<file path="src/rtl/nibble_serial_adder_ctrl_pkg.sv">
`default_nettype none
// ============================================================================
// Module      : nibble_serial_adder_ctrl_pkg
// Description : Shared constants for the nibble-serial adder sequencer.
// Revision    : 1.0 - initial release
// ============================================================================
package nibble_serial_adder_ctrl_pkg;

    localparam int unsigned c_NIBBLE = 4;

    localparam int unsigned c_ST_W    = 2;
    localparam logic [c_ST_W-1:0] c_ST_IDLE = 2'd0;
    localparam logic [c_ST_W-1:0] c_ST_RUN  = 2'd1;
    localparam logic [c_ST_W-1:0] c_ST_DONE = 2'd2;

endpackage : nibble_serial_adder_ctrl_pkg
`default_nettype wire

</file>
<file path="src/rtl/nibble_serial_adder_ctrl_if.sv">
`default_nettype none
// ============================================================================
// Module      : nibble_serial_adder_ctrl_if
// Description : Start/operand/result bundle between requester and sequencer.
// Revision    : 1.0 - initial release
// ============================================================================
interface nibble_serial_adder_ctrl_if #(
    parameter int WIDTH = 16
);
    logic             i_START;
    logic             i_SUB;
    logic             i_CIN;
    logic [WIDTH-1:0] i_A;
    logic [WIDTH-1:0] i_B;
    logic [WIDTH-1:0] o_S;
    logic             o_C;
    logic             o_OVF;
    logic             o_BUSY;
    logic             o_DONE;

    modport master (
        output i_START, i_SUB, i_CIN, i_A, i_B,
        input  o_S, o_C, o_OVF, o_BUSY, o_DONE
    );

    modport slave (
        input  i_START, i_SUB, i_CIN, i_A, i_B,
        output o_S, o_C, o_OVF, o_BUSY, o_DONE
    );
endinterface : nibble_serial_adder_ctrl_if
`default_nettype wire

</file>
<file path="src/rtl/nibble_serial_adder_ctrl_nibble_adder.sv">
`default_nettype none
// ============================================================================
// Module      : nibble_adder
// Description : Combinational 4-bit ripple-carry adder with carry in/out.
// Revision    : 1.0 - initial release
// ============================================================================
module nibble_adder
    import nibble_serial_adder_ctrl_pkg::*;
(
    input  wire logic [c_NIBBLE-1:0] i_a,
    input  wire logic [c_NIBBLE-1:0] i_b,
    input  wire logic                i_cin,
    output logic      [c_NIBBLE-1:0] o_s,
    output logic                     o_cout
);
    logic [c_NIBBLE:0] w_c;

    assign w_c[0] = i_cin;

    for (genvar g = 0; g < c_NIBBLE; g++) begin : g_fa
        assign o_s[g]     = i_a[g] ^ i_b[g] ^ w_c[g];
        assign w_c[g + 1] = (i_a[g] & i_b[g]) | (w_c[g] & (i_a[g] ^ i_b[g]));
    end

    assign o_cout = w_c[c_NIBBLE];
endmodule : nibble_adder
`default_nettype wire

</file>
<file path="src/rtl/nibble_serial_adder_ctrl.sv">
`default_nettype none
// ============================================================================
// Module      : nibble_serial_adder_ctrl
// Description : Streams WIDTH-bit add/sub one nibble per clock through one
//               shared 4-bit adder; start/busy/done handshake.
// Revision    : 1.0 - initial release
// ============================================================================
module nibble_serial_adder_ctrl
    import nibble_serial_adder_ctrl_pkg::*;
#(
    parameter int WIDTH = 16
) (
    input  wire logic                   i_CLK,
    input  wire logic                   i_RST,
    nibble_serial_adder_ctrl_if.slave   bus
);
    localparam int NSTEPS = WIDTH / c_NIBBLE;
    localparam int STEP_W = (NSTEPS > 1) ? $clog2(NSTEPS) : 1;
    localparam logic [STEP_W-1:0] c_LAST = STEP_W'(NSTEPS - 1);

    logic [c_ST_W-1:0]   r_state;
    logic [c_ST_W-1:0]   w_next_state;
    logic [STEP_W-1:0]   r_step;
    logic [WIDTH-1:0]    r_a;
    logic [WIDTH-1:0]    r_b;
    logic                r_sub;
    logic                r_carry;
    logic [WIDTH-1:0]    r_s;
    logic                r_c;
    logic                r_ovf;
    logic                w_busy;
    logic                w_done;
    logic                w_accept;
    logic                w_last;
    logic [c_NIBBLE-1:0] w_a_nib;
    logic [c_NIBBLE-1:0] w_b_nib;
    logic [c_NIBBLE-1:0] w_sum;
    logic                w_cout;

    assign w_accept = bus.i_START && ((r_state == c_ST_IDLE) || (r_state == c_ST_DONE));
    assign w_last   = (r_state == c_ST_RUN) && (r_step == c_LAST);
    assign w_a_nib  = r_a[r_step*c_NIBBLE +: c_NIBBLE];
    assign w_b_nib  = r_b[r_step*c_NIBBLE +: c_NIBBLE];

    nibble_adder u_adder (
        .i_a    (w_a_nib),
        .i_b    (w_b_nib),
        .i_cin  (r_carry),
        .o_s    (w_sum),
        .o_cout (w_cout)
    );

    always_ff @(posedge i_CLK or posedge i_RST) begin
        if (i_RST) r_state <= c_ST_IDLE;
        else       r_state <= w_next_state;
    end

    always_comb begin
        w_next_state = r_state;
        case (r_state)
            c_ST_IDLE: if (bus.i_START) w_next_state = c_ST_RUN;
            c_ST_RUN:  if (w_last)      w_next_state = c_ST_DONE;
            c_ST_DONE: w_next_state = bus.i_START ? c_ST_RUN : c_ST_IDLE;
            default:   w_next_state = c_ST_IDLE;
        endcase
    end

    always_comb begin
        w_busy = 1'b0;
        w_done = 1'b0;
        case (r_state)
            c_ST_RUN:  w_busy = 1'b1;
            c_ST_DONE: w_done = 1'b1;
            default:   ;
        endcase
    end

    // Subtraction is A + ~B + ~borrow_in; the final carry is inverted back to a borrow.
    always_ff @(posedge i_CLK or posedge i_RST) begin
        if (i_RST) begin
            r_step  <= '0;
            r_a     <= '0;
            r_b     <= '0;
            r_sub   <= 1'b0;
            r_carry <= 1'b0;
            r_s     <= '0;
            r_c     <= 1'b0;
            r_ovf   <= 1'b0;
        end else if (w_accept) begin
            r_step  <= '0;
            r_a     <= bus.i_A;
            r_b     <= bus.i_SUB ? ~bus.i_B : bus.i_B;
            r_sub   <= bus.i_SUB;
            r_carry <= bus.i_SUB ? ~bus.i_CIN : bus.i_CIN;
            r_s     <= '0;
            r_c     <= 1'b0;
            r_ovf   <= 1'b0;
        end else if (r_state == c_ST_RUN) begin
            r_s[r_step*c_NIBBLE +: c_NIBBLE] <= w_sum;
            r_carry <= w_cout;
            r_step  <= w_last ? '0 : r_step + 1'b1;
            if (w_last) begin
                r_c   <= w_cout ^ r_sub;
                r_ovf <= (r_a[WIDTH-1] == r_b[WIDTH-1]) && (w_sum[c_NIBBLE-1] != r_a[WIDTH-1]);
            end
        end
    end

    assign bus.o_S    = r_s;
    assign bus.o_C    = r_c;
    assign bus.o_OVF  = r_ovf;
    assign bus.o_BUSY = w_busy;
    assign bus.o_DONE = w_done;
endmodule : nibble_serial_adder_ctrl
`default_nettype wire

</file>
<file path="src/flat_wrapper.sv">
// flat-port wrapper written by rule: the top's interface ports become plain ports
module nibble_serial_adder_ctrl_flat import nibble_serial_adder_ctrl_pkg::*;
#(
    parameter int WIDTH = 16
)
  (i_CLK, i_RST, bus_i_START, bus_i_SUB, bus_i_CIN, bus_i_A, bus_i_B, bus_o_S, bus_o_C, bus_o_OVF, bus_o_BUSY, bus_o_DONE);
  nibble_serial_adder_ctrl_if #(.WIDTH(WIDTH)) bus_i ();
  input  wire logic i_CLK;
  input  wire logic i_RST;
  input wire logic [$bits(bus_i.i_START)-1:0] bus_i_START;
  input wire logic [$bits(bus_i.i_SUB)-1:0] bus_i_SUB;
  input wire logic [$bits(bus_i.i_CIN)-1:0] bus_i_CIN;
  input wire logic [$bits(bus_i.i_A)-1:0] bus_i_A;
  input wire logic [$bits(bus_i.i_B)-1:0] bus_i_B;
  output wire logic [$bits(bus_i.o_S)-1:0] bus_o_S;
  output wire logic [$bits(bus_i.o_C)-1:0] bus_o_C;
  output wire logic [$bits(bus_i.o_OVF)-1:0] bus_o_OVF;
  output wire logic [$bits(bus_i.o_BUSY)-1:0] bus_o_BUSY;
  output wire logic [$bits(bus_i.o_DONE)-1:0] bus_o_DONE;
  assign bus_i.i_START = bus_i_START;
  assign bus_i.i_SUB = bus_i_SUB;
  assign bus_i.i_CIN = bus_i_CIN;
  assign bus_i.i_A = bus_i_A;
  assign bus_i.i_B = bus_i_B;
  assign bus_o_S = bus_i.o_S;
  assign bus_o_C = bus_i.o_C;
  assign bus_o_OVF = bus_i.o_OVF;
  assign bus_o_BUSY = bus_i.o_BUSY;
  assign bus_o_DONE = bus_i.o_DONE;
  nibble_serial_adder_ctrl #(.WIDTH(WIDTH)) u_core (.i_CLK(i_CLK), .i_RST(i_RST), .bus(bus_i));
endmodule
</file>
<file path="config.mk">
export PLATFORM = asap7
export DESIGN_NAME = nibble_serial_adder_ctrl_flat
export DESIGN_NICKNAME = d
export VERILOG_FILES = /design/src/rtl/nibble_serial_adder_ctrl_pkg.sv /design/src/rtl/nibble_serial_adder_ctrl_if.sv /design/src/rtl/nibble_serial_adder_ctrl_nibble_adder.sv /design/src/rtl/nibble_serial_adder_ctrl.sv /design/src/flat_wrapper.sv
export SDC_FILE = /design/constraint.sdc
export NUM_CORES = 1
export LEC_CHECK = 0
export ABC_CLOCK_PERIOD_IN_PS = 460
export BUFFER_PORTS_ARGS = -buffer_cell BUFx2_ASAP7_75t_R
export CAP_MARGIN = 0
export CORE_MARGIN = 1.2
export CORE_UTILIZATION = 50
export CORNER = BC
export DETAILED_ROUTE_END_ITERATION = 8
export HOLD_SLACK_MARGIN = 12.0
export PLACE_DENSITY = 0.7
export SLEW_MARGIN = 20
export SYNTH_ARGS = -nofsm -noshare
export SYNTH_HDL_FRONTEND = slang
export SYNTH_SLANG_ARGS = --single-unit
</file>
<file path="constraint.sdc">
# times in ps, capacitances in fF
create_clock -name i_CLK -period 460 [get_ports i_CLK]
set_input_delay 69 -clock i_CLK [delete_from_list [all_inputs] [get_ports i_CLK]]
set_output_delay 69 -clock i_CLK [all_outputs]
set_load 5 [all_outputs]
</file>
---- Word level (Yosys, flattened, before mapping) ----
Cells that the tools add are included.
storage, ports and cells
  output and inout port bits .............. 20
  input port bits ......................... 37
  bits in registers ....................... 56
  logic and storage cells ................. 76
operators by class
  reduce and logical (&&, ||, !) cells .... 9
  add/sub/neg operators ................... 2
  eq/ne operators ......................... 7
  shift operators ......................... 4
  mux-type cells .......................... 22
  bitwise logic cells ..................... 23
operators with widths
  kind                       count
  $mux W16                   3
  $neg A4 Y34                1
  $shift A4 B34 Y16 const A  1
  $shiftx A4 B34 Y16         1
  $shiftx A16 B5 Y4          2
  $bwmux W16                 1
  $not A16 Y16               1
  $mux W1                    12
  $mux W2                    5
  $xor A1 B1 Y1              9
  $and A1 B1 Y1              8
  $pmux W2 S3                1
  $eq A2 B2 Y1 const B       2
  $or A1 B1 Y1               4
  $reduce_and A2 Y1          2
  $reduce_bool A2 Y1         2
  $logic_and A1 B1 Y1        3
  $add A2 B1 Y2 const B      1
  $eq A2 B1 Y1 const B       1
  $logic_not A2 Y1           1
  $ne A2 B1 Y1 const B       1
  $ne A2 B2 Y1 const B       1
  $eq A1 B1 Y1               1
  $logic_or A1 B1 Y1         1
  other kinds (2)            2

---- Logic depth before layout (Yosys ltp) ----
Gate-level depths: netlist of run 1.
  depth after elaboration ................. 14
  mapped depth ............................ 16
  depth with buffers taken out ............ 13

---- Cells and area by module ----
A second synthesis of run 1 with hierarchy kept.
unflattened totals
  cells, all modules ...................... 315
  area total of the unflattened synthesis .. 46.758 um^2
modules (own cells, without submodules)
  module                    cells each  area each (um^2)  instances  seq. area each (um^2)
  nibble_serial_adder_ctrl  303         45.358            1          21.228
  nibble_adder              12          1.400             1          0.000

---- Least setup slack after synthesis of run 1 ----
OpenSTA, ideal clock, no wires.
  path type ............................... register to register
  start ................................... register u_core.r_step[1]
  end ..................................... register u_core.r_ovf, in the netlist u_core.bus.o_OVF
  clock period less this slack ............ 336.3 ps
  stages on the path, launching flop included .. 17
  data arrival time ....................... 321.7 ps
  required time ........................... 445.4 ps
  setup slack ............................. 123.7 ps
  buffers on the path ..................... 3
  setup time .............................. 14.6 ps
  cells stage by stage .................... DFFASRHQNx1 -> BUFx6f -> INVx4 -> BUFx3 -> AO21x1 -> OR2x2 -> OA21x2 -> FAx1 -> FAx1 -> INVx1 -> FAx1 -> INVx1 -> FAx1 -> BUFx2 -> OR3x1 -> OAI21x1 -> AO21x2
on the way
  cells in the longest elaborated chain, start to end .. 14
  elaborated cells on any way between the ends .. 25
  those cells by class .................... eq/ne: 2; shift: 2; mux: 3; bitwise: 14; reduce/logical: 4
ends and longest elaborated chain
  element                                      RTL line                                                        text
  from (decl)                                  nibble_serial_adder_ctrl.sv:23                                  logic [STEP_W-1:0] r_step;
  from (signal assigned)                       nibble_serial_adder_ctrl.sv:101                                 r_step <= w_last ? '0 : r_step + 1'b1;
  $shiftx A16 B5 Y4, on equally long branches  nibble_serial_adder_ctrl.sv:42, nibble_serial_adder_ctrl.sv:43
  $xor A1 B1 Y1                                nibble_serial_adder_ctrl_nibble_adder.sv:22                     assign w_c[g + 1] = (i_a[g] & i_b[g]) | (w_c[g] & (i_a[g] ^ i_b[g]));
  $and A1 B1 Y1                                nibble_serial_adder_ctrl_nibble_adder.sv:22
  $or A1 B1 Y1                                 nibble_serial_adder_ctrl_nibble_adder.sv:22
  $and A1 B1 Y1                                nibble_serial_adder_ctrl_nibble_adder.sv:22
  $or A1 B1 Y1                                 nibble_serial_adder_ctrl_nibble_adder.sv:22
  $and A1 B1 Y1                                nibble_serial_adder_ctrl_nibble_adder.sv:22
  $or A1 B1 Y1                                 nibble_serial_adder_ctrl_nibble_adder.sv:22
  $xor A1 B1 Y1                                nibble_serial_adder_ctrl_nibble_adder.sv:21                     assign o_s[g] = i_a[g] ^ i_b[g] ^ w_c[g];
  $ne A1 B1 Y1                                 nibble_serial_adder_ctrl.sv:104                                 r_ovf <= (r_a[WIDTH-1] == r_b[WIDTH-1]) && (w_sum[c_NIBBLE-1] != r_a[WIDTH-1]);
  $logic_and A1 B1 Y1                          nibble_serial_adder_ctrl.sv:104
  $mux W1                                      nibble_serial_adder_ctrl.sv:102                                 if (w_last) begin
  $mux W1                                      nibble_serial_adder_ctrl.sv:98                                  end else if (r_state == c_ST_RUN) begin
  $mux W1                                      nibble_serial_adder_ctrl.sv:89                                  end else if (w_accept) begin
  to (signal assigned)                         nibble_serial_adder_ctrl.sv:104
  to (decl)                                    nibble_serial_adder_ctrl.sv:30                                  logic r_ovf;
Several ways; a longest one is shown, not always the timed one. The select of a mux whose other input is x is not followed.
A chain may end at the register's enable or synchronous reset.

---- Final worst setup path of run 1 ----
Ends and elaborated chain as after synthesis.

==> reports/metrics.yaml, run 1 <==
cts_root_buf: "BUFx2"
m2_length_um: 295
power_frac_comb_pct: 60.7
firstDrtPassIters: 4
grt_overflow: 0
vias: 2952
worst-path-max-fanout: 15
r2r_setup_slack_ps: 27
power_mw: 1.18
status: "completed"
clockPowerShare_pct: 7.6
cts-resized-gates: 0
clkLatencyLatePin_ps: 43
dp_hpwl_um: 607
fin_crit_sh_pct: 94.0
ys_types: 28
syn_inst: 299
die-width_um: 11.9
rsz0062_at_grt: "false"
postCtsSetupBuffers: 0
crit_arrival_ps: 464
postSynthAreaPerCell_sq_um: 0.150
p_per_area_nw_per_um2: 22300
fmaxAchievable_mhz: 2310
path_cells: "INVx4, AO21x1, OR2x2, OA21x2, FAx1, FAx1, INVx1, FAx1, INVx1, FAx1, OR3x1, OAI21x1, AO21x2"
regArea_sq_um: 21.2
htree_levels: 2
critPathTopFamily: "adder cells"
ir_drop_uv: 6220
post-route-min-period_ps: 433
coreArea_sq_um: 86.3
m3_length_um: 389
yosys_register_bits: 56
top_layer_used: "M5"
cts.sinks: 56
final_nets: 445
cellInternalPower_mw: 0.665
dr_wl_m4_um: 86
grt_max_degree: 65
hold_start: "bus_i_A[3]"
sw_frac_of_total_pct: 43.5
area_growth_pct: 17.9
cts_buffers: 5
synth_top_area_share_pct: 47.5
drcViolationCount: 0
finClkSkew_ps: 4.70
setup_viol: 0
ios: 57
hold_depth: 2
slowest_stage: "FAx1"
critPathRequiredTime_ps: 491
numPortBuffers: 56
drt_iter0_markers: 95
fillCellCount: 505
utilization_pct: 61.1
multi_input_area_sq_um: 20.1
yosys-top-cells-area: "DFFASRHQNx1 47%, OA21x2 8.2%, NAND2x1 7.6%"
synth-seq-area-share_pct: 47.5
slowest_delay_ps: 110
cts_hold_buf: 0
tns_ps: 0
track_usage_pct: 7.26
hp-class: "in2reg"
worstSetupStartpointType: "flip-flop"
wl_per_cell_um: 1.71
core.rowCount: 34
cts.path.max_buffers: 2
reg2reg_to: "u_core.bus.o_OVF$_DFFE_PP0P_"
vias_per_cell: 6.25
pwr-share-seq_pct: 31.7
cp-startpoint: "u_core.r_step[1]$_DFFE_PP0P_"
slew_headroom_pct: 31.7
slew_viol_final: 0
yosysTopAreaCell: "DFFASRHQNx1"
cp-end-kind: "flip-flop"
syn-cell-area_sq_um: 44.7
crit_buf_inv: 3
min_to: "u_core.r_a[3]$_DFFE_PP0P_"
tightest_slew_ps: 218
antenna_left: 0
path_common_cell: "FAx1"
drive_gt1_share_pct: 38.6
drv_cap: 0
power.switching_mw: 0.511
wirelength_um: 808
start_util_pct: 51.8
clk_pin_slew_worst_paths_ps: 35
antenna_cells: 0
p_leak_nw: 26.3
die_area_sq_um: 141
grt_pass1_vias: 2816
crit_type: "reg2reg"
ys_warn_count: 1
gp_congestion: 0.573
grt_pass1_wl_um: 1320
hold_viol: 0
r2r-start: "u_core.r_step[1]$_DFFE_PP0P_"
cts_tree: "done"
rr_worst_depth: 13
die_y_um: 11.9
through the flow:
stage | area [sq um] | std cells | hold WS [ps] | setup WS (ps)
final | 52.7 | 472 | 37.3 | 27.4
after global routing | 52.7 | 472 | 34.7 | 10.7
after CTS | 52.7 | 472 | 37.1 | 26.7
after detailed placement | 52.0 | 465 | 46.0 | 32.2
after global placement | 52.0 | 465 | 46.2 | 39.2
after floorplan | 47.1 | 354 | 44.5 | 124
area by class of cell:
type	instances	area share, %
tie	56	4.65
timing repair buffer	62	8.74
clock buffer	7	1.36
multi-input combinational	189	38.1
sequential	56	40.3
tap	68	3.76
inverter	34	3.18
per-layer routing:
metal,up-vias,GRT usage (%)
M7,-,0
M4,31,2.43
M3,177,14.4
M5,0,2.42
M6,0,0
M1,1113,-
M2,1631,16.4
power groups by stage:
stage               Combinational, mW  Clock (mW)  Sequential (mW)
CTS                             0.719      0.0897            0.373
global placement                0.709           0            0.380
global route                    0.747      0.0945            0.378
floorplan                       0.633           0            0.357
detailed placement              0.718           0            0.379
finish                          0.713      0.0897            0.373
kinds of logic (layout without fill, tap and decap cells):
group / Yosys count / in the layout / share of synthesized area, %
AO/OA/AOI/OAI: 82 / 82 / 19.3
XOR/XNOR: 18 / 18 / 6.46
adder cells (fa/ha/maj): 4 / 4 / 1.83
buffers and inverters: 53 / 103 / 7.56
flip-flops: 56 / 56 / 47.5
other: 1 / 56 / 0.0978
AND/OR/NAND/NOR: 85 / 85 / 17.2
registers in the layout (all words and copies together), names as in the netlist:
register / count
u_core.r_b: 16
u_core.bus.o_S: 16
u_core.r_sub: 1
u_core.bus.o_C: 1
u_core.r_step: 2
u_core.bus.o_OVF: 1
u_core.r_state: 2
u_core.r_a: 16
u_core.r_carry: 1
worst reg2reg max path, stage by stage (launching register included):
cell and delay (ps):
DFFASRHQNx1 84, INVx4 31, AO21x1 19, OR2x2 14
OA21x2 18, FAx1 19, FAx1 20, INVx1 14
FAx1 17, INVx1 13, FAx1 110, OR3x1 39
OAI21x1 7, AO21x2 16
worst max path at each step:
stage	end	slack [ps]	cells past startpoint
after CTS	u_core.bus.o_OVF$_DFFE_PP0P_	27	13
after detailed placement	u_core.bus.o_OVF$_DFFE_PP0P_	32	13
after floorplan	u_core.bus.o_OVF$_DFFE_PP0P_	124	16
final	u_core.bus.o_OVF$_DFFE_PP0P_	27	13
after global placement	u_core.bus.o_OVF$_DFFE_PP0P_	39	13
after global routing	u_core.bus.o_OVF$_DFFE_PP0P_	11	13
cells in the mapped netlist:
cell and number:
OR3x1 14, NOR2x1 1, AND2x4 2, TIEHIx1 1
NAND2x1 39, AND3x1 7, OA211x2 8, BUFx4f 1
AND4x1 3, INVx4 2, AO21x1 13, BUFx6f 3
INVx1 31, BUFx3 4, OR2x2 10, BUFx2 11
NAND2x2 1, OA21x2 36, XOR2x2 14, OAI21x1 19
AO21x2 5, OR4x1 4, AOI211x1 1, FAx1 4
INVx8 1, AND2x2 4, XNOR2x2 4, DFFASRHQNx1 56
cell usage in the layout, fill, tap and decap left out, drive strengths merged, types with 6 or more instances in the layout:
| cell type | Yosys | final |
|---|---|---|
| AO21 | 18 | 18 |
| OA21 | 36 | 36 |
| AND3 | 7 | 7 |
| OR3 | 14 | 14 |
| DFFASRHQN | 56 | 56 |
| NAND2 | 40 | 40 |
| OAI21 | 19 | 19 |
| XOR2 | 14 | 14 |
| OA211 | 8 | 8 |
| TIEHI | 1 | 56 |
| BUF | 19 | 69 |
| INV | 34 | 34 |
| OR2 | 10 | 10 |
| AND2 | 6 | 6 |
No activity file was read; power rests on OpenSTA's default activity.
==> run 2, diff against run 1 <==
--- a/config.mk
+++ b/config.mk
@@ -8,12 +8,11 @@
 export ABC_CLOCK_PERIOD_IN_PS = 460
 export BUFFER_PORTS_ARGS = -buffer_cell BUFx2_ASAP7_75t_R
 export CAP_MARGIN = 0
-export CORE_MARGIN = 1.2
-export CORE_UTILIZATION = 50
+export CORE_UTILIZATION = 57
 export CORNER = BC
 export DETAILED_ROUTE_END_ITERATION = 8
 export HOLD_SLACK_MARGIN = 12.0
-export PLACE_DENSITY = 0.7
+export PLACE_DENSITY = 0.79
 export SLEW_MARGIN = 20
 export SYNTH_ARGS = -nofsm -noshare
 export SYNTH_HDL_FRONTEND = slang
==> run 2 against run 1 <==
Compared with the run above: non-clock buffer count down 1; register-to-register slack better by 43 ps; cell area down 0.44%; sequential power up 1%; sequential cell count unchanged; critical path depth up 2; first-iteration DRC count down 37%; worst setup slack better by 43 ps; clock-buffer cell count up 1; routed wire length down 6.4%; power up 0.75%.
==> reports/metrics.yaml, run 2 (synthesis results as in run 1) <==
rr_worst_depth: 15
ir_drop_uv: 6880
reg2reg_to: "u_core.bus.o_OVF$_DFFE_PP0P_"
worstSetupStartpointType: "flip-flop"
cts_hold_buf: 0
finClkSkew_ps: 3.96
antenna_cells: 0
numPortBuffers: 56
antenna_left: 0
cts.path.max_buffers: 2
cp-startpoint: "u_core.r_step[1]$_DFFE_PP0P_"
r2r_setup_slack_ps: 70
setup_viol: 0
die-width_um: 10.9
tns_ps: 0
cts.sinks: 56
grt_overflow: 0
grt_max_degree: 65
drive_gt1_share_pct: 38.6
core.rowCount: 32
gp_congestion: 0.566
grt_pass1_vias: 2794
crit_path_end: "u_core.bus.o_OVF$_DFFE_PP0P_"
fin_crit_sh_pct: 84.7
area_growth_pct: 17.4
p_per_area_nw_per_um2: 22600
post-route-min-period_ps: 390
die_y_um: 10.9
cts_buffers: 5
utilization_pct: 69.0
clk_pin_slew_worst_paths_ps: 34
cts_root_buf: "BUFx2"
cts-resized-gates: 0
crit_type: "reg2reg"
start_util_pct: 58.8
layout_commonest_cell: "BUFx2"
r2r-start: "u_core.r_step[1]$_DFFE_PP0P_"
fmaxAchievable_mhz: 2570
vias: 2895
ios: 57
rsz0062_at_grt: "false"
slew_headroom_pct: 28.5
p_leak_nw: 26.1
postCtsSetupBuffers: 0
power_mw: 1.18
grt_pass1_wl_um: 1280
cts_tree: "done"
critPathRequiredTime_ps: 490
status: "completed"
track_usage_pct: 8.15
final_nets: 444
drt_iter0_markers: 60
crit_arrival_ps: 419
coreArea_sq_um: 76.0
drcViolationCount: 0
htree_levels: 2
fillCellCount: 437
wirelength_um: 756
wl_per_cell_um: 1.62
tightest_slew_ps: 229
layout_common_cells: "63 x BUFx2, 56 x DFFASRHQNx1, 56 x TIEHIx1"
hp-class: "in2reg"
die_area_sq_um: 118
slew_viol_final: 0
hold_viol: 0
dp_hpwl_um: 570
cp-end-kind: "flip-flop"
vias_per_cell: 6.19
worst-path-max-fanout: 18
clkLatencyLatePin_ps: 43
drv_cap: 0
firstDrtPassIters: 3
-- run 2: changes by cell type in the layout (fill, tap and decap cells not counted) --
cell	delta
BUFx8	-1
BUFx2	+2
BUFx3	-1
-- run 2: worst min path at each step --
stage | startpoint | endpoint | slack, ps | cells after the start
floorplan | u_core.bus.o_S[10]$_DFFE_PP0P_ | u_core.bus.o_S[10]$_DFFE_PP0P_ | 45 | 2
detailed placement | u_core.bus.o_S[9]$_DFFE_PP0P_ | u_core.bus.o_S[9]$_DFFE_PP0P_ | 46 | 2
global placement | u_core.bus.o_S[9]$_DFFE_PP0P_ | u_core.bus.o_S[9]$_DFFE_PP0P_ | 46 | 2
global route | bus_i_A[4] | u_core.r_a[4]$_DFFE_PP0P_ | 34 | 2
finish | bus_i_A[7] | u_core.r_a[7]$_DFFE_PP0P_ | 37 | 2
CTS | bus_i_A[11] | u_core.r_a[11]$_DFFE_PP0P_ | 37 | 2
-- run 2: per-stage QoR --
stage          hold WS [ps]  cell area, sq um  worst slack, ps  std cells
3_3_place_gp           46.1              51.8             83.9        460
3_5_place_dp           45.8              51.8             77.3        460
6_report               36.9              52.5             70.5        468
2_1_floorplan          44.5              47.1              124        354
5_1_grt                33.5              52.5             60.1        468
4_1_cts                36.8              52.5             71.9        468
-- run 2: per-layer routing --
| metal | wire length, um | up-vias | GRT usage (%) |
|---|---|---|---|
| M1 | - | 1112 | - |
| M3 | 373 | 166 | 15.9 |
| M2 | 289 | 1586 | 18.8 |
| M6 | 0 | 0 | 0 |
| M7 | 0 | - | 0 |
| M5 | 29 | 0 | 2.67 |
| M4 | 63 | 31 | 2.67 |
-- run 2: critical path, stage by stage, from the launching register on --
cell and delay [ps]:
DFFASRHQNx1 92, BUFx3 34, NAND2x1 7, OA211x2 26
INVx1 7, OA21x2 17, FAx1 17, FAx1 20
INVx1 14, FAx1 17, INVx1 13, FAx1 39
BUFx3 23, OR3x1 24, OAI21x1 6, AO21x2 16
-- run 2: where the power goes --
group / internal [mW] / switching (mW) / leakage [nW]
Combinational: 0.339 / 0.384 / 19.1
Sequential: 0.299 / 0.0784 / 6.56
Clock: 0.0302 / 0.0534 / 0.457
Total: 0.669 / 0.516 / 26.1
-- run 2: cell type report --
| class | instances | area (sq um) | share of cell area, % |
|---|---|---|---|
| clock buffers | 8 | 0.685 | 1.31 |
| repair buffers | 61 | 4.52 | 8.61 |
| flip-flops and latches | 56 | 21.2 | 40.4 |
| inverters | 34 | 1.68 | 3.19 |
| tie cells | 56 | 2.45 | 4.67 |
| well taps | 64 | 1.87 | 3.56 |
| multi-input cells | 189 | 20.1 | 38.2 |
